[config.mk]
export PLATFORM = ihp-sg13g2
export DESIGN_NAME = rs_issue_unit_flat
export DESIGN_NICKNAME = d
export VERILOG_FILES = /design/src/rtl/rs_issue_unit_pkg.sv /design/src/rtl/rs_issue_unit_if.sv /design/src/rtl/rs_free_picker.sv /design/src/rtl/rs_issue_unit.sv /design/src/flat_wrapper.sv
export SDC_FILE = /design/constraint.sdc
export NUM_CORES = 1
export LEC_CHECK = 0
export ABC_AREA = 1
export BUFFER_PORTS_ARGS = -buffer_cell sg13g2_buf_4
export CAP_MARGIN = 30
export CORE_MARGIN = 20
export CORE_UTILIZATION = 50
export CTS_BUF_LIST = sg13g2_buf_4
export CTS_CLUSTER_DIAMETER = 40
export DETAILED_ROUTE_END_ITERATION = 6
export GPL_ROUTABILITY_DRIVEN = 0
export GPL_TIMING_DRIVEN = 0
export PLACE_DENSITY = 0.71
export SKIP_CTS_REPAIR_TIMING = 1
export SLEW_MARGIN = 20
export SYNTH_ARGS = -nofsm -noshare
export SYNTH_HDL_FRONTEND = slang
export SYNTH_HIERARCHICAL = 1
export SYNTH_SLANG_ARGS = --single-unit
[constraint.sdc]
create_clock -name clk -period 1.7 [get_ports clk]
set_clock_uncertainty 0.05 [all_clocks]
set_input_delay 0.255 -clock clk [delete_from_list [all_inputs] [get_ports clk]]
set_output_delay 0.255 -clock clk [all_outputs]
set_load 0.02 [all_outputs]
[src/rtl/rs_issue_unit_pkg.sv]
// Shared opcode constants, ready-tag constant and opcode-to-pool classification
// for the reservation-station issue unit.
package rs_issue_unit_pkg;

   localparam logic [7:0] OP_NOP = 8'h00;
   localparam logic [7:0] OP_ADD = 8'h01;
   localparam logic [7:0] OP_SUB = 8'h02;
   localparam logic [7:0] OP_MUL = 8'h03;

   localparam int TAG_READY = 0;

   typedef enum logic [1:0] {
      POOL_NONE = 2'd0,
      POOL_ADD  = 2'd1,
      POOL_MUL  = 2'd2
   } pool_e;

   // Anything that is not a recognised arithmetic opcode behaves as a NOP.
   function automatic pool_e pool_of(input logic [7:0] op);
      case (op)
         OP_ADD, OP_SUB: pool_of = POOL_ADD;
         OP_MUL:         pool_of = POOL_MUL;
         default:        pool_of = POOL_NONE;
      endcase
   endfunction

endpackage

[src/rtl/rs_issue_unit_if.sv]
// Decode-to-issue handshake, dispatch packet and CDB broadcast bundle.
// master = decoder/environment side, slave = rs_issue_unit.
interface rs_issue_unit_if #(parameter int TAG_W = 4);

   logic [1:0]       inst_valid;
   logic [7:0]       inst1_type, inst1_dest, inst1_src1, inst1_src2;
   logic [7:0]       inst2_type, inst2_dest, inst2_src1, inst2_src2;
   logic [1:0]       issue_ack;
   logic             AR_Status;
   logic             MR_Status;

   logic [1:0]       disp_valid;
   logic [7:0]       disp1_type, disp2_type;
   logic [TAG_W-1:0] disp1_tag, disp2_tag;
   logic [TAG_W-1:0] disp1_qj, disp1_qk, disp2_qj, disp2_qk;
   logic [7:0]       disp1_src1, disp1_src2, disp2_src1, disp2_src2;

   logic             cdb_valid;
   logic [TAG_W-1:0] cdb_tag;

   modport master (
      output inst_valid, inst1_type, inst1_dest, inst1_src1, inst1_src2,
             inst2_type, inst2_dest, inst2_src1, inst2_src2,
             cdb_valid, cdb_tag,
      input  issue_ack, AR_Status, MR_Status,
             disp_valid, disp1_type, disp2_type, disp1_tag, disp2_tag,
             disp1_qj, disp1_qk, disp2_qj, disp2_qk,
             disp1_src1, disp1_src2, disp2_src1, disp2_src2
   );

   modport slave (
      input  inst_valid, inst1_type, inst1_dest, inst1_src1, inst1_src2,
             inst2_type, inst2_dest, inst2_src1, inst2_src2,
             cdb_valid, cdb_tag,
      output issue_ack, AR_Status, MR_Status,
             disp_valid, disp1_type, disp2_type, disp1_tag, disp2_tag,
             disp1_qj, disp1_qk, disp2_qj, disp2_qk,
             disp1_src1, disp1_src2, disp2_src1, disp2_src2
   );

endinterface

[src/rtl/rs_free_picker.sv]
// Finds the lowest and second-lowest free entries of one reservation-station pool.
module rs_free_picker #(
   parameter int N     = 3,
   parameter int IDX_W = (N > 1) ? $clog2(N) : 1
) (
   input  logic [N-1:0]     busy,
   output logic [IDX_W-1:0] first_idx,
   output logic [IDX_W-1:0] second_idx,
   output logic             has_one,
   output logic             has_two
);

   always_comb begin
      first_idx  = '0;
      second_idx = '0;
      has_one    = 1'b0;
      has_two    = 1'b0;
      for (int i = 0; i < N; i++) begin
         if (!busy[i]) begin
            if (!has_one) begin
               first_idx = IDX_W'(i);
               has_one   = 1'b1;
            end else if (!has_two) begin
               second_idx = IDX_W'(i);
               has_two    = 1'b1;
            end
         end
      end
   end

endmodule

[src/rtl/rs_issue_unit.sv]
// Dual-issue RS allocator with RAT renaming and registered dispatch packets.
// Optional RS_ISSUE_STATS_EN adds stall / dual-issue saturating counters.
module rs_issue_unit
   import rs_issue_unit_pkg::*;
#(
   parameter int ADD_RS   = 3,
   parameter int MUL_RS   = 2,
   parameter int NUM_REGS = 16,
   parameter int TAG_W    = 4
) (
   input  logic          clk,
   input  logic          rst_n,
   rs_issue_unit_if.slave bus
`ifdef RS_ISSUE_STATS_EN
   ,
   output logic [15:0]   stall_cycles,
   output logic [15:0]   dual_issue_cycles
`endif
);

   localparam int RW = $clog2(NUM_REGS);
   localparam int AW = (ADD_RS > 1) ? $clog2(ADD_RS) : 1;
   localparam int MW = (MUL_RS > 1) ? $clog2(MUL_RS) : 1;
   localparam logic [TAG_W-1:0] TAG_ZERO = TAG_W'(TAG_READY);
   localparam logic [TAG_W-1:0] MUL_BASE = TAG_W'(ADD_RS + 1);
   localparam logic [TAG_W-1:0] TAG_MAX  = TAG_W'(ADD_RS + MUL_RS);

   logic [ADD_RS-1:0] add_busy_q, add_busy_d;
   logic [MUL_RS-1:0] mul_busy_q, mul_busy_d;
   logic [TAG_W-1:0]  rat_q [NUM_REGS];
   logic [TAG_W-1:0]  rat_d [NUM_REGS];

   logic [AW-1:0] add_first, add_second;
   logic [MW-1:0] mul_first, mul_second;
   logic          add_one, add_two, mul_one, mul_two;

   pool_e            pool1, pool2;
   logic             ok1, ok2, ack1, ack2, alloc1, alloc2;
   logic [AW-1:0]    add_idx2;
   logic [MW-1:0]    mul_idx2;
   logic [TAG_W-1:0] tag1, tag2;
   logic [TAG_W-1:0] qj1, qk1, qj2, qk2;
   logic [RW-1:0]    dest1, dest2;
   logic             cdb_hit;
   logic             unused_dest_hi;

   rs_free_picker #(.N(ADD_RS)) u_add_pick (
      .busy       (add_busy_q),
      .first_idx  (add_first),
      .second_idx (add_second),
      .has_one    (add_one),
      .has_two    (add_two)
   );

   rs_free_picker #(.N(MUL_RS)) u_mul_pick (
      .busy       (mul_busy_q),
      .first_idx  (mul_first),
      .second_idx (mul_second),
      .has_one    (mul_one),
      .has_two    (mul_two)
   );

   assign dest1          = bus.inst1_dest[RW-1:0];
   assign dest2          = bus.inst2_dest[RW-1:0];
   assign unused_dest_hi = ^{bus.inst1_dest[7:RW], bus.inst2_dest[7:RW]};
   assign cdb_hit        = bus.cdb_valid && (bus.cdb_tag != TAG_ZERO) && (bus.cdb_tag <= TAG_MAX);

   function automatic logic [TAG_W-1:0] cdb_bypass(input logic [TAG_W-1:0] t,
                                                   input logic             hit,
                                                   input logic [TAG_W-1:0] ctag);
      return (hit && t == ctag) ? TAG_ZERO : t;
   endfunction

   always_comb begin
      pool1    = pool_of(bus.inst1_type);
      pool2    = pool_of(bus.inst2_type);
      ok2      = 1'b1;
      tag2     = TAG_ZERO;
      add_idx2 = add_first;
      mul_idx2 = mul_first;

      ok1    = (pool1 == POOL_NONE) || ((pool1 == POOL_ADD) ? add_one : mul_one);
      ack1   = bus.inst_valid[0] && ok1;
      alloc1 = ack1 && (pool1 != POOL_NONE);
      tag1   = (pool1 == POOL_ADD) ? TAG_W'(add_first) + TAG_W'(1)
                                   : MUL_BASE + TAG_W'(mul_first);

      // inst2 only reaches the second free entry when inst1 took the first one of its pool
      if (pool2 == POOL_ADD) begin
         ok2      = (pool1 == POOL_ADD) ? add_two : add_one;
         add_idx2 = (pool1 == POOL_ADD) ? add_second : add_first;
         tag2     = TAG_W'(add_idx2) + TAG_W'(1);
      end else if (pool2 == POOL_MUL) begin
         ok2      = (pool1 == POOL_MUL) ? mul_two : mul_one;
         mul_idx2 = (pool1 == POOL_MUL) ? mul_second : mul_first;
         tag2     = MUL_BASE + TAG_W'(mul_idx2);
      end
      ack2   = ack1 && bus.inst_valid[1] && ok2;
      alloc2 = ack2 && (pool2 != POOL_NONE);

      qj1 = cdb_bypass(rat_q[bus.inst1_src1[RW-1:0]], cdb_hit, bus.cdb_tag);
      qk1 = cdb_bypass(rat_q[bus.inst1_src2[RW-1:0]], cdb_hit, bus.cdb_tag);
      qj2 = cdb_bypass(rat_q[bus.inst2_src1[RW-1:0]], cdb_hit, bus.cdb_tag);
      qk2 = cdb_bypass(rat_q[bus.inst2_src2[RW-1:0]], cdb_hit, bus.cdb_tag);
      if (alloc1 && bus.inst2_src1[RW-1:0] == dest1) qj2 = tag1;
      if (alloc1 && bus.inst2_src2[RW-1:0] == dest1) qk2 = tag1;
   end

   assign bus.issue_ack = {ack2, ack1};

   // CDB clears are applied first so same-edge allocations and RAT writes win.
   always_comb begin
      add_busy_d = add_busy_q;
      mul_busy_d = mul_busy_q;
      rat_d      = rat_q;
      if (cdb_hit) begin
         for (int i = 0; i < ADD_RS; i++)
            if (bus.cdb_tag == TAG_W'(i + 1)) add_busy_d[i] = 1'b0;
         for (int i = 0; i < MUL_RS; i++)
            if (bus.cdb_tag == MUL_BASE + TAG_W'(i)) mul_busy_d[i] = 1'b0;
         for (int r = 0; r < NUM_REGS; r++)
            if (rat_q[r] == bus.cdb_tag) rat_d[r] = TAG_ZERO;
      end
      if (alloc1) begin
         if (pool1 == POOL_ADD) add_busy_d[add_first] = 1'b1;
         else                   mul_busy_d[mul_first] = 1'b1;
         rat_d[dest1] = tag1;
      end
      if (alloc2) begin
         if (pool2 == POOL_ADD) add_busy_d[add_idx2] = 1'b1;
         else                   mul_busy_d[mul_idx2] = 1'b1;
         rat_d[dest2] = tag2;
      end
   end

   always_ff @(posedge clk or negedge rst_n) begin
      if (!rst_n) begin
         add_busy_q     <= '0;
         mul_busy_q     <= '0;
         for (int r = 0; r < NUM_REGS; r++) rat_q[r] <= '0;
         bus.AR_Status  <= 1'b0;
         bus.MR_Status  <= 1'b0;
         bus.disp_valid <= '0;
         bus.disp1_type <= '0;
         bus.disp1_tag  <= '0;
         bus.disp1_qj   <= '0;
         bus.disp1_qk   <= '0;
         bus.disp1_src1 <= '0;
         bus.disp1_src2 <= '0;
         bus.disp2_type <= '0;
         bus.disp2_tag  <= '0;
         bus.disp2_qj   <= '0;
         bus.disp2_qk   <= '0;
         bus.disp2_src1 <= '0;
         bus.disp2_src2 <= '0;
      end else begin
         add_busy_q     <= add_busy_d;
         mul_busy_q     <= mul_busy_d;
         rat_q          <= rat_d;
         bus.AR_Status  <= &add_busy_d;
         bus.MR_Status  <= &mul_busy_d;
         bus.disp_valid <= {alloc2, alloc1};
         bus.disp1_type <= alloc1 ? bus.inst1_type : '0;
         bus.disp1_tag  <= alloc1 ? tag1 : '0;
         bus.disp1_qj   <= alloc1 ? qj1 : '0;
         bus.disp1_qk   <= alloc1 ? qk1 : '0;
         bus.disp1_src1 <= alloc1 ? bus.inst1_src1 : '0;
         bus.disp1_src2 <= alloc1 ? bus.inst1_src2 : '0;
         bus.disp2_type <= alloc2 ? bus.inst2_type : '0;
         bus.disp2_tag  <= alloc2 ? tag2 : '0;
         bus.disp2_qj   <= alloc2 ? qj2 : '0;
         bus.disp2_qk   <= alloc2 ? qk2 : '0;
         bus.disp2_src1 <= alloc2 ? bus.inst2_src1 : '0;
         bus.disp2_src2 <= alloc2 ? bus.inst2_src2 : '0;
      end
   end

`ifdef RS_ISSUE_STATS_EN
   always_ff @(posedge clk or negedge rst_n) begin
      if (!rst_n) begin
         stall_cycles      <= '0;
         dual_issue_cycles <= '0;
      end else begin
         if (bus.inst_valid[0] && !ack1 && stall_cycles != 16'hFFFF)
            stall_cycles <= stall_cycles + 16'd1;
         if (ack1 && ack2 && dual_issue_cycles != 16'hFFFF)
            dual_issue_cycles <= dual_issue_cycles + 16'd1;
      end
   end
`endif

endmodule

[src/flat_wrapper.sv]
// flat-port wrapper written by rule: the top's interface ports become plain ports
module rs_issue_unit_flat import rs_issue_unit_pkg::*;
#(
   parameter int ADD_RS   = 3,
   parameter int MUL_RS   = 2,
   parameter int NUM_REGS = 16,
   parameter int TAG_W    = 4
)
  (clk, rst_n, bus_inst_valid, bus_inst1_type, bus_inst1_dest, bus_inst1_src1, bus_inst1_src2, bus_inst2_type, bus_inst2_dest, bus_inst2_src1, bus_inst2_src2, bus_cdb_valid, bus_cdb_tag, bus_issue_ack, bus_AR_Status, bus_MR_Status, bus_disp_valid, bus_disp1_type, bus_disp2_type, bus_disp1_tag, bus_disp2_tag, bus_disp1_qj, bus_disp1_qk, bus_disp2_qj, bus_disp2_qk, bus_disp1_src1, bus_disp1_src2, bus_disp2_src1, bus_disp2_src2);
  rs_issue_unit_if #(.TAG_W(TAG_W)) bus_i ();
  input  logic clk;
  input  logic rst_n;
  input wire logic [$bits(bus_i.inst_valid)-1:0] bus_inst_valid;
  input wire logic [$bits(bus_i.inst1_type)-1:0] bus_inst1_type;
  input wire logic [$bits(bus_i.inst1_dest)-1:0] bus_inst1_dest;
  input wire logic [$bits(bus_i.inst1_src1)-1:0] bus_inst1_src1;
  input wire logic [$bits(bus_i.inst1_src2)-1:0] bus_inst1_src2;
  input wire logic [$bits(bus_i.inst2_type)-1:0] bus_inst2_type;
  input wire logic [$bits(bus_i.inst2_dest)-1:0] bus_inst2_dest;
  input wire logic [$bits(bus_i.inst2_src1)-1:0] bus_inst2_src1;
  input wire logic [$bits(bus_i.inst2_src2)-1:0] bus_inst2_src2;
  input wire logic [$bits(bus_i.cdb_valid)-1:0] bus_cdb_valid;
  input wire logic [$bits(bus_i.cdb_tag)-1:0] bus_cdb_tag;
  output wire logic [$bits(bus_i.issue_ack)-1:0] bus_issue_ack;
  output wire logic [$bits(bus_i.AR_Status)-1:0] bus_AR_Status;
  output wire logic [$bits(bus_i.MR_Status)-1:0] bus_MR_Status;
  output wire logic [$bits(bus_i.disp_valid)-1:0] bus_disp_valid;
  output wire logic [$bits(bus_i.disp1_type)-1:0] bus_disp1_type;
  output wire logic [$bits(bus_i.disp2_type)-1:0] bus_disp2_type;
  output wire logic [$bits(bus_i.disp1_tag)-1:0] bus_disp1_tag;
  output wire logic [$bits(bus_i.disp2_tag)-1:0] bus_disp2_tag;
  output wire logic [$bits(bus_i.disp1_qj)-1:0] bus_disp1_qj;
  output wire logic [$bits(bus_i.disp1_qk)-1:0] bus_disp1_qk;
  output wire logic [$bits(bus_i.disp2_qj)-1:0] bus_disp2_qj;
  output wire logic [$bits(bus_i.disp2_qk)-1:0] bus_disp2_qk;
  output wire logic [$bits(bus_i.disp1_src1)-1:0] bus_disp1_src1;
  output wire logic [$bits(bus_i.disp1_src2)-1:0] bus_disp1_src2;
  output wire logic [$bits(bus_i.disp2_src1)-1:0] bus_disp2_src1;
  output wire logic [$bits(bus_i.disp2_src2)-1:0] bus_disp2_src2;
  assign bus_i.inst_valid = bus_inst_valid;
  assign bus_i.inst1_type = bus_inst1_type;
  assign bus_i.inst1_dest = bus_inst1_dest;
  assign bus_i.inst1_src1 = bus_inst1_src1;
  assign bus_i.inst1_src2 = bus_inst1_src2;
  assign bus_i.inst2_type = bus_inst2_type;
  assign bus_i.inst2_dest = bus_inst2_dest;
  assign bus_i.inst2_src1 = bus_inst2_src1;
  assign bus_i.inst2_src2 = bus_inst2_src2;
  assign bus_i.cdb_valid = bus_cdb_valid;
  assign bus_i.cdb_tag = bus_cdb_tag;
  assign bus_issue_ack = bus_i.issue_ack;
  assign bus_AR_Status = bus_i.AR_Status;
  assign bus_MR_Status = bus_i.MR_Status;
  assign bus_disp_valid = bus_i.disp_valid;
  assign bus_disp1_type = bus_i.disp1_type;
  assign bus_disp2_type = bus_i.disp2_type;
  assign bus_disp1_tag = bus_i.disp1_tag;
  assign bus_disp2_tag = bus_i.disp2_tag;
  assign bus_disp1_qj = bus_i.disp1_qj;
  assign bus_disp1_qk = bus_i.disp1_qk;
  assign bus_disp2_qj = bus_i.disp2_qj;
  assign bus_disp2_qk = bus_i.disp2_qk;
  assign bus_disp1_src1 = bus_i.disp1_src1;
  assign bus_disp1_src2 = bus_i.disp1_src2;
  assign bus_disp2_src1 = bus_i.disp2_src1;
  assign bus_disp2_src2 = bus_i.disp2_src2;
  rs_issue_unit #(.ADD_RS(ADD_RS), .MUL_RS(MUL_RS), .NUM_REGS(NUM_REGS), .TAG_W(TAG_W)) u_core (.clk(clk), .rst_n(rst_n), .bus(bus_i));
endmodule
==> run_results.csv, run 1 <==
group,metric,value,unit
final_layout,final.fill_count,1912,
timing,hold_ws,0.130,ns
synthesis,syn_avg_cell_area,12.4,um^2
critical_path,timing.critical_path.depth,13,
critical_path,crit_arrival,1.92,ns
critical_path,r2r-end,"u_core/rat_q[28]",
synthesis,synth.top_cells.by_area,"sg13g2_dfrbpq_1, sg13g2_nand2_1, sg13g2_nand3_1",
route,route.metal4.wl,6.73,mm
critical_path,critical-path-max-stage-delay,0.18,ns
final_layout,area_delta_synth_final,24.0,%
critical_path,crit_path_start_kind,"input port",
synthesis,synthesis.yosys.warnings,6,
route,antenna_violating_nets_post_route,0,
grt,initial_antenna_violation_count,0,
critical_path,critPathBufInv,6,
synthesis,synth.most_common_cell,"sg13g2_nand2_1",
route,routed_wl,58.7,mm
pwr,leakagePower,924,nW
route,wire_per_inst,33.4,um
synthesis,synth.ff_latch_count,131,
synthesis,cell_variety_after_synth,33,
status,result_of_the_run,"complete, but fails checks",
critical_path,ff2ff_path_depth,16,
clock_network,cts-htree-levels,5,
timing,slew_violations,0,
floorplan,floorplan.die.height,229,um
timing,tightest_slew_margin_relative_to_the_limit,0.838,
clock_network,clock_net_sink_count,131,
clock_network,clockRootBuffer,"sg13g2_buf_4",
synthesis,synthDominantCellAreaShare,0.360,
timing,setup-violations-final,0,
critical_path,cp_cell_sequence,"buf_4 -> buf_1 -> buf_2 -> inv_2 -> nand2_1 -> a221oi_1 -> buf_2 -> buf_2 -> nor2b_1 -> nand3b_1 -> o21ai_1 -> nand2_2 -> nand2_1",
timing,worst-slew-pin-transition,0.407,ns
floorplan,fp.dieArea,52400,um^2
place,dp_slack,-0.674,ns
final_layout,antenna-diode-count,0,
clock_network,clkLatencyLatePin,0.39,ns
route,drt_first_pass_iters,7,
floorplan,tapCellCount,0,
timing,setup_ws,0.00301,ns
final_layout,fin_util,0.633,
clock_network,ctsLongestPathBuffers,3,
timing,max_fanout_violation_count,1,
timing,min_period_over_period,0.998,
place,place_inst,1662,
synthesis,postSynthCellCount,1435,
synthesis,synth_area_leader,"sg13g2_dfrbpq_1",
critical_path,rrSetupSlack,0.02,ns
grt,overflow,0,
grt,maximum_number_of_pins_on_one_net_before_global_route_repair,17,
clock_network,tritoncts.num_buffers,49,
pwr,vdd_drop_max,8.84,mV
synthesis,post_synth_instance_area,17800,um^2
worst_hold_path,min-delay-path-class,"input port to flip-flop",
critical_path,cpMostUsedCell,"sg13g2_buf_2",
route,drt_iter0_drc,1126,
final_layout,layout-drive-gt1-share,0.180,
critical_path,critPathCapture,"u_core/rat_q[9]",
route,detailroute.wirelength.metal3,25.7,mm
floorplan,top_level_ports,151,
critical_path,worst-setup-path-type,"input port to flip-flop",
synthesis,synth.yosys.seq_area_share,0.360,
clock_network,cts.clk_slew.worst_paths,0.04,ns
floorplan,row_count,49,
clock_network,cts_tree,"built",
critical_path,critical_path.top_delay_family,"buffers and inverters",
floorplan,die_x,229,um
synthesis,ys_top_cells_by_count,"sg13g2_nand2_1, sg13g2_nand3_1, sg13g2_dfrbpq_1",
critical_path,crit_path_max_fanout,8,
flow_run,cap_viol_max_count,0,
timing,report.final.hold_viol_count,0,
status,violations,"max-fanout violations",
place,dp_hpwl,45.1,mm
route,viasPerCell,6.61,
critical_path,critPathRequiredTime,1.92,ns
timing,setup_repair_after_global_routing_missed_its_margin,"true",
critical_path,critPathSlowestCell,"sg13g2_buf_2",
route,metal2Wirelength,25.5,mm
synthesis,yosys_most_used_dff,"sg13g2_dfrbpq_1",
final_layout,nNetsFinal,1831,
floorplan,initial_utilization,0.511,
final_layout,finish.cell_count_without_fillers,1759,
grt,first_global_vias,10611,
timing,achievable-frequency,589,MHz
critical_path,timing.rr.start,"u_core/add_busy_q[0]",
route,vias,11628,
route,detail_route.drc_violations,0,
place,buffer_ports.inserted,108,
critical_path,startpoint_of_the_worst_setup_timing_path,"bus_cdb_tag[3]",
grt,grt_first_pass_wirelength,82.7,mm
pwr,power-per-cell-area,313,nW/um^2
grt,grt_util_all_layers,0.144,
floorplan,core_region_area,34900,um^2
timing,layout_min_cycle_time,1.70,ns
critical_path,end_kind,"flip-flop",
pwr,power,6.93,mW
through the flow:
step	setup TNS [ns]	instance area [um^2]
after detailed placement	-51.67	20300
after floorplan	0	17900
final	0	22100
after global routing	-2.24	22100
after CTS	-21.20	21000
after global placement	-29.59	19500
worst reg2reg max path: stages, from the launching register on:
cell	delay, ns
sg13g2_dfrbpq_2	0.20
sg13g2_nand3_1	0.07
sg13g2_nand2b_1	0.08
sg13g2_o21ai_1	0.05
sg13g2_nand2_1	0.05
sg13g2_nand2_2	0.08
sg13g2_nor2b_2	0.07
sg13g2_nand2_2	0.07
sg13g2_nor2b_2	0.10
sg13g2_nand2_2	0.08
sg13g2_buf_8	0.10
sg13g2_nor3_2	0.17
sg13g2_buf_8	0.13
sg13g2_buf_16	0.08
sg13g2_nand2_2	0.07
sg13g2_nand2_1	0.05
sg13g2_nand2_1	0.06
per-layer routing:
layer | vias up | part of all wire | GRT usage
Metal1 | 5431 | - | -
Metal2 | 5224 | 0.43 | 0.332
Metal3 | 894 | 0.44 | 0.236
Metal4 | 79 | 0.11 | 0.0178
Metal5 | - | 0.015 | 0.000735
sequential cells by signal, summed over array words and instances, names as in the netlist:
name and count:
u_core/bus.disp_valid 2, u_core/bus.disp2_src2 8, u_core/bus.AR_Status 1, u_core/bus.disp1_qk 4, u_core/bus.disp2_tag 3, u_core/bus.disp2_qj 4, u_core/bus.disp1_src2 8, u_core/bus.disp1_src1 8
u_core/mul_busy_q 2, u_core/bus.disp2_src1 8, u_core/bus.MR_Status 1, u_core/bus.disp2_type 2, u_core/bus.disp1_qj 4, u_core/bus.disp2_qk 4, u_core/bus.disp1_tag 3, u_core/bus.disp1_type 2
u_core/rat_q 64, u_core/add_busy_q 3
final cells by class:
cell class / instances / area (um^2) / area share
plain buffers: 133 / 1110 / 0.0500
clock buffers: 49 / 711 / 0.0322
clock inverters: 3 / 16.3 / 0.000738
inverters: 101 / 568 / 0.0257
multi-input cells: 1068 / 9910 / 0.448
flip-flops and latches: 131 / 6420 / 0.290
tie cells: 14 / 102 / 0.00459
repair buffers: 260 / 3290 / 0.149
logic make-up after synthesis:
group	count (synthesis)	share of synthesized area
buffers and inverters	235	0.0923
AO/OA/AOI/OAI	243	0.125
XOR/XNOR	81	0.0659
other	1	0.000407
flip-flops	131	0.360
AND/OR/NAND/NOR	744	0.357
power breakdown:
group	internal (mW)	switching [mW]	total, mW
logic	0.312	0.514	0.826
clock network	1.06	0.856	1.91
registers	4.18	0.0101	4.19
worst min path at each step:
stage                                  from                        to  slack [ns]  depth (start not counted)
after CTS                 bus_inst1_src2[6]  u_core/bus.disp1_src2[6]       -0.07                          2
final                     bus_inst1_src2[3]    u_core/bus.disp1_qk[2]        0.13                          5
after global placement     u_core/rat_q[39]          u_core/rat_q[39]        0.24                          2
after detailed placement   u_core/rat_q[51]          u_core/rat_q[51]        0.24                          2
after floorplan            u_core/rat_q[39]          u_core/rat_q[39]        0.22                          2
after global routing      bus_inst1_src2[3]  u_core/bus.disp1_src2[3]         0.1                          3
cell usage in the layout, fill, tap and decap left out, types with 4 or more instances in the layout:
cell type,Yosys,final
sg13g2_nand2_1,300,272
sg13g2_nand3_1,216,216
sg13g2_buf_1,114,203
sg13g2_buf_4,5,169
sg13g2_dfrbpq_1,131,128
sg13g2_o21ai_1,123,123
sg13g2_a21oi_1,111,108
sg13g2_inv_1,99,96
sg13g2_nand2_2,37,65
sg13g2_nor2_1,61,59
sg13g2_xnor2_1,41,41
sg13g2_xor2_1,40,40
sg13g2_nor2b_1,37,36
sg13g2_buf_2,11,28
sg13g2_nand3b_1,25,25
sg13g2_dlygate4sd3_1,0,21
sg13g2_buf_8,4,17
sg13g2_nand4_1,14,14
sg13g2_tielo,1,14
sg13g2_nand2b_1,12,12
sg13g2_nor2_2,8,10
sg13g2_nor3_1,11,10
sg13g2_nor4_1,10,10
sg13g2_inv_2,2,7
sg13g2_nor3_2,4,5
sg13g2_a22oi_1,5,5
sg13g2_and2_1,4,4
sg13g2_a21oi_2,1,4
sg13g2_buf_16,0,4
(Power assumes the default switching activity.)
==> inputs of run 2 (changes only) <==
- GPL_TIMING_DRIVEN: 0 -> not set
- SKIP_LAST_GASP: not set -> 1
==> run 2 against run 1 <==
The flow still finishes with violations (max-fanout violations); flip-flop and latch count did not move; cell count decreased by 0.80%; non-clock buffer count shrank 14; fmax grew 5.7%; total power is 0.38% lower; largest power group unchanged.
==> run_results.csv, run 2 (synthesis results as in run 1) <==
group,metric,value,unit
floorplan,row_count,49,
critical_path,crit_path_start_kind,"flip-flop",
critical_path,worst-setup-path-type,"flip-flop to flip-flop",
pwr,power-per-cell-area,313,nW/um^2
final_layout,area_delta_synth_final,23.5,%
final_layout,fin_util,0.631,
critical_path,r2r-end,"u_core/rat_q[50]",
timing,achievable-frequency,623,MHz
timing,worst-slew-pin-transition,0.404,ns
timing,setup_repair_after_global_routing_missed_its_margin,"true",
worst_hold_path,holdPathStages,3,
clock_network,ctsLongestPathBuffers,3,
final_layout,final.fill_count,1936,
pwr,power,6.90,mW
route,antenna_violating_nets_post_route,0,
clock_network,clock_net_sink_count,131,
grt,overflow,0,
timing,report.final.hold_viol_count,0,
final_layout,antenna-diode-count,0,
route,wire_per_inst,28.8,um
route,vias,11147,
critical_path,critPathRequiredTime,1.93,ns
floorplan,initial_utilization,0.511,
critical_path,crit_arrival,1.83,ns
place,buffer_ports.inserted,128,
final_layout,commonest_cells_after_routing_fill_and_taps_aside,"sg13g2_nand2_1, sg13g2_nand3_1, sg13g2_buf_4",
clock_network,tritoncts.num_buffers,49,
timing,setup_ws,0.0945,ns
clock_network,cts.clk_slew.worst_paths,0.04,ns
timing,min_period_over_period,0.944,
grt,maximum_number_of_pins_on_one_net_before_global_route_repair,17,
route,drt_iter0_drc,869,
grt,grt_util_all_layers,0.124,
critical_path,crit_path_max_fanout,8,
timing,setup-violations-final,0,
clock_network,cts-htree-levels,5,
grt,grt_first_pass_wirelength,73.4,mm
floorplan,top_level_ports,151,
worst_hold_path,worstHoldEndpoint,"u_core/bus.disp1_qj[3]",
clock_network,clockRootBuffer,"sg13g2_buf_4",
floorplan,die_x,229,um
route,detail_route.drc_violations,0,
critical_path,timing.rr.start,"u_core/add_busy_q[0]",
grt,first_global_vias,10338,
place,dp_slack,-0.0841,ns
timing,max_fanout_violation_count,1,
final_layout,layout.cell_area.non_filler,22000,um^2
floorplan,tapCellCount,0,
place,dp_hpwl,40.3,mm
clock_network,clkLatencyLatePin,0.40,ns
timing,tightest_slew_margin_relative_to_the_limit,0.839,
place,placedInstanceArea,20900,um^2
route,viasPerCell,6.39,
final_layout,layout.cells.most_common,"sg13g2_nand2_1",
status,violations,"max-fanout violations",
critical_path,end_kind,"flip-flop",
floorplan,fp.dieArea,52400,um^2
pwr,vdd_drop_max,8.19,mV
final_layout,max_flop_register,"u_core/rat_q",
worst_hold_path,holdCritStartpoint,"bus_inst1_src1[3]",
final_layout,largest_reg_flops,64,
critical_path,rrSetupSlack,0.09,ns
pwr,leakagePower,925,nW
clock_network,cts_tree,"built",
status,result_of_the_run,"complete, but fails checks",
floorplan,core_region_area,34900,um^2
route,drt_first_pass_iters,5,
final_layout,nNetsFinal,1817,
flow_run,cap_viol_max_count,0,
route,routed_wl,50.3,mm
final_layout,multi_input_comb_area,9780,um^2
grt,initial_antenna_violation_count,0,
worst_hold_path,min-delay-path-class,"input port to flip-flop",
final_layout,layout-drive-gt1-share,0.174,
final_layout,regArea,6420,um^2
floorplan,floorplan.die.height,229,um
critical_path,ff2ff_path_depth,16,
timing,slew_violations,0,
timing,layout_min_cycle_time,1.61,ns
-- run 2: cell types whose count changed in the layout (fill, tap and decap cells not counted), moves of 5 or more --
cell / change
sg13g2_buf_2: +5
sg13g2_buf_8: +12
sg13g2_inv_1: +6
sg13g2_buf_1: -38
sg13g2_nand2_1: +26
sg13g2_inv_2: -5
sg13g2_buf_4: +11
sg13g2_nand2_2: -26
-- run 2: cell type report --
cell class | count | area share
multi-input combinational | 1068 | 0.444
tie | 14 | 0.00461
timing repair buffer | 379 | 0.202
sequential | 131 | 0.291
inverter | 101 | 0.0251
clock buffer | 49 | 0.0323
clock inverter | 3 | 0.000741
-- run 2: per-stage QoR --
stage | TNS, ns | std cells | hold WS [ns]
6_report | 0 | 1745 | 0.0492
5_1_grt | -0.292 | 1745 | 0.00846
4_1_cts | -0.105 | 1715 | -0.0586
3_5_place_dp | -2.16 | 1663 | 0.258
3_3_place_gp | -0.654 | 1663 | 0.253
2_1_floorplan | 0 | 1448 | 0.222
-- run 2: where the power goes --
part | total, mW | internal (mW) | switching, mW
registers | 4.20 | 4.18 | 0.0143
clock network | 1.91 | 1.05 | 0.852
logic | 0.799 | 0.332 | 0.467
total | 6.90 | 5.57 | 1.33
-- run 2: worst max path at each step --
stage,start,end,cells after the start
2_1_floorplan,bus_inst1_type[2],u_core/rat_q[60],13
3_3_place_gp,bus_inst1_type[2],u_core/rat_q[12],16
3_5_place_dp,bus_inst1_type[2],u_core/rat_q[12],17
4_1_cts,u_core/add_busy_q[1],bus_issue_ack[1],10
5_1_grt,u_core/add_busy_q[0],u_core/rat_q[48],16
6_report,u_core/add_busy_q[0],u_core/rat_q[50],16
-- run 2: per-layer routing --
layer	vias up	GRT usage	wire (um)
Metal3	598	0.204	22600
Metal5	-	0	116
Metal2	5129	0.295	23600
Metal4	16	0.00455	3920
Metal1	5404	-	-
-- run 2: critical path, cell delays in order, from the launching register on --
cell	delay (ns)
sg13g2_dfrbpq_2	0.20
sg13g2_nand3_1	0.07
sg13g2_nand2b_1	0.08
sg13g2_o21ai_1	0.05
sg13g2_nand2_1	0.05
sg13g2_nand2_2	0.08
sg13g2_nor2b_2	0.06
sg13g2_nand2_2	0.06
sg13g2_nor2b_2	0.06
sg13g2_buf_1	0.08
sg13g2_nand2_2	0.12
sg13g2_nor3_2	0.12
sg13g2_buf_8	0.12
sg13g2_buf_2	0.09
sg13g2_nand2_2	0.08
sg13g2_nand2_1	0.07
sg13g2_nand2_1	0.05
==> inputs of run 3 (changes only) <==
- CORE_UTILIZATION: 50 -> 60
- PLACE_DENSITY: 0.71 -> 0.83
==> run 3 against run 2 <==
The run ends with negative hold slack, max-fanout violations unresolved; non-clock buffer count is 18 lower; routed wire length is 1.7% lower; sequential share of layout area is 0.33 points higher; via count is 0.89% higher; global-route usage is 1.6 points higher; critical path depth is 7 lower; register-to-register slack better by 0.06 ns.
==> run_results.csv, run 3 (synthesis results as in run 1) <==
group,metric,value,unit
place,dp_hpwl,38.6,mm
final_layout,layout.cells.most_common,"sg13g2_nand2_1",
timing,hold_ws,-0.0243,ns
pwr,vdd_drop_max,8.78,mV
route,detail_route.drc_violations,0,
pwr,sequential_group_share_of_total_power,0.608,
timing,achievable-frequency,617,MHz
timing,tightest_slew_margin_relative_to_the_limit,0.869,
timing,max_fanout_violation_count,1,
critical_path,crit_arrival,1.31,ns
critical_path,critPathRequiredTime,1.39,ns
final_layout,commonest_cells_after_routing_fill_and_taps_aside,"sg13g2_nand2_1, sg13g2_nand3_1, sg13g2_buf_4",
clock_network,clkLatencyLatePin,0.39,ns
final_layout,nNetsFinal,1799,
timing,setup-violations-final,0,
critical_path,crit_path_max_fanout,3,
floorplan,floorplan.die.height,212,um
final_layout,area_delta_synth_final,22.1,%
critical_path,timing.rr.start,"u_core/add_busy_q[2]",
final_layout,max_flop_register,"u_core/rat_q",
place,buffer_ports.inserted,128,
floorplan,fp.dieArea,45100,um^2
route,wire_per_inst,28.6,um
final_layout,antenna-diode-count,0,
route,drt_iter0_drc,1028,
place,dp_slack,-0.0673,ns
floorplan,initial_utilization,0.624,
flow_run,cap_viol_max_count,0,
timing,min_period_over_period,0.953,
critical_path,startpoint_of_the_worst_setup_timing_path,"bus_inst2_type[1]",
route,drt_first_pass_iters,5,
grt,first_global_vias,10211,
pwr,leakagePower,566,nW
floorplan,core_region_area,28600,um^2
final_layout,largest_reg_flops,64,
pwr,power-per-cell-area,317,nW/um^2
clock_network,tritoncts.num_buffers,49,
grt,overflow,0,
route,viasPerCell,6.51,
clock_network,clockRootBuffer,"sg13g2_buf_4",
timing,setup_repair_after_global_routing_missed_its_margin,"true",
grt,top_usage_layer,"Metal2",
timing,layout_min_cycle_time,1.62,ns
clock_network,cts-htree-levels,5,
grt,use_metal2,0.336,
critical_path,worst-setup-path-type,"input port to output port",
status,violations,"negative hold slack, max-fanout violations",
clock_network,cts.clk_slew.worst_paths,0.03,ns
route,antenna_violating_nets_post_route,0,
floorplan,die_x,212,um
pwr,power_frac_comb,0.116,
timing,report.final.hold_viol_count,1,
clock_network,ctsLongestPathBuffers,3,
grt,grt_util_all_layers,0.139,
timing,setup_ws,0.0805,ns
pwr,power.clock.fraction,0.276,
status,result_of_the_run,"complete, but fails checks",
clock_network,cts_tree,"built",
pwr,power.switching_fraction,0.194,
pwr,p_switching,1.34,mW
critical_path,crit_path_start_kind,"input port",
grt,initial_antenna_violation_count,0,
floorplan,top_level_ports,151,
pwr,power,6.90,mW
worst_hold_path,holdCritStartpoint,"bus_inst1_type[1]",
grt,grt_first_pass_wirelength,72.2,mm
grt,metal3_usage_grt,0.228,
clock_network,clock_net_sink_count,131,
critical_path,end_kind,"output port",
timing,worst-slew-pin-transition,0.329,ns
floorplan,row_count,44,
route,routed_wl,49.4,mm
timing,slew_violations,0,
pwr,internal_power,5.57,mW
final_layout,layout.cell_area.non_filler,21800,um^2
place,placedInstanceArea,20700,um^2
floorplan,tapCellCount,0,
grt,metal4_track_usage_gr,0.00600,
worst_hold_path,min-delay-path-class,"input port to flip-flop",
grt,maximum_number_of_pins_on_one_net_before_global_route_repair,17,
final_layout,layout-drive-gt1-share,0.170,
route,vias,11246,
==> run 3: cell count changes in the layout (fill, tap and decap cells not counted) <==
cell | before | now
sg13g2_buf_1 | 165 | 156
sg13g2_buf_2 | 33 | 31
sg13g2_buf_4 | 180 | 181
sg13g2_buf_8 | 29 | 22
sg13g2_dfrbpq_1 | 128 | 129
sg13g2_dfrbpq_2 | 3 | 2
sg13g2_dlygate4sd3_1 | 20 | 19
sg13g2_inv_1 | 102 | 101
sg13g2_inv_2 | 2 | 3
sg13g2_nand2_1 | 298 | 299
sg13g2_nand2_2 | 39 | 38
==> run 3: layout make-up <==
class | count | area (um^2)
multi-input combinational | 1068 | 9780
fill | 1306 | 6790
sequential | 131 | 6420
timing repair buffer | 361 | 4200
clock buffer | 49 | 711
inverter | 101 | 555
tie | 14 | 102
clock inverter | 3 | 16.3
==> run 3: metal layers <==
| metal | wire [um] | vias up |
|---|---|---|
| Metal1 | - | 5366 |
| Metal2 | 22700 | 5071 |
| Metal3 | 21800 | 764 |
| Metal4 | 4610 | 45 |
| Metal5 | 355 | - |
==> run 3: worst paths after layout <==
kind | cells past startpoint | slack (ns) | endpoint
worst min-delay path | 2 | -0.02 | u_core/bus.disp1_type[1]
worst max-delay path | 9 | 0.08 | bus_issue_ack[1]
max in group asynchronous | 4 | 0.94 | u_core/bus.disp2_src1[4]
worst max register to register | 13 | 0.15 | u_core/rat_q[49]
min in group asynchronous | 2 | 0.19 | u_core/rat_q[15]
worst min register to register | 2 | 0.29 | u_core/rat_q[39]
==> run 3: metrics by stage <==
stage / std cells / TNS, ns / utilization
final: 1727 / 0 / 0.762
after CTS: 1704 / -0.0295 / 0.750
after global routing: 1727 / -0.0535 / 0.762
after floorplan: 1448 / 0 / -
after detailed placement: 1652 / -1.29 / 0.724
after global placement: 1652 / -0.212 / 0.724
==> run 3: critical path, cell delays in order <==
cell                  delay, ns
sg13g2_buf_4               0.07
sg13g2_dlygate4sd3_1       0.37
sg13g2_inv_1               0.05
sg13g2_a21oi_1             0.09
sg13g2_and2_1              0.13
sg13g2_nand3_1             0.08
sg13g2_nor2b_2             0.11
sg13g2_buf_2               0.09
sg13g2_buf_4               0.08
==> run 3: power groups by stage <==
stage                     combinational [mW]  sequential (mW)  clock (mW)
after CTS                              0.746             4.20        1.88
after detailed placement               0.742             4.24           0
final                                  0.801             4.20        1.91
after floorplan                        0.439             4.24           0
after global routing                   0.864             4.19        2.05
after global placement                 0.723             4.24           0
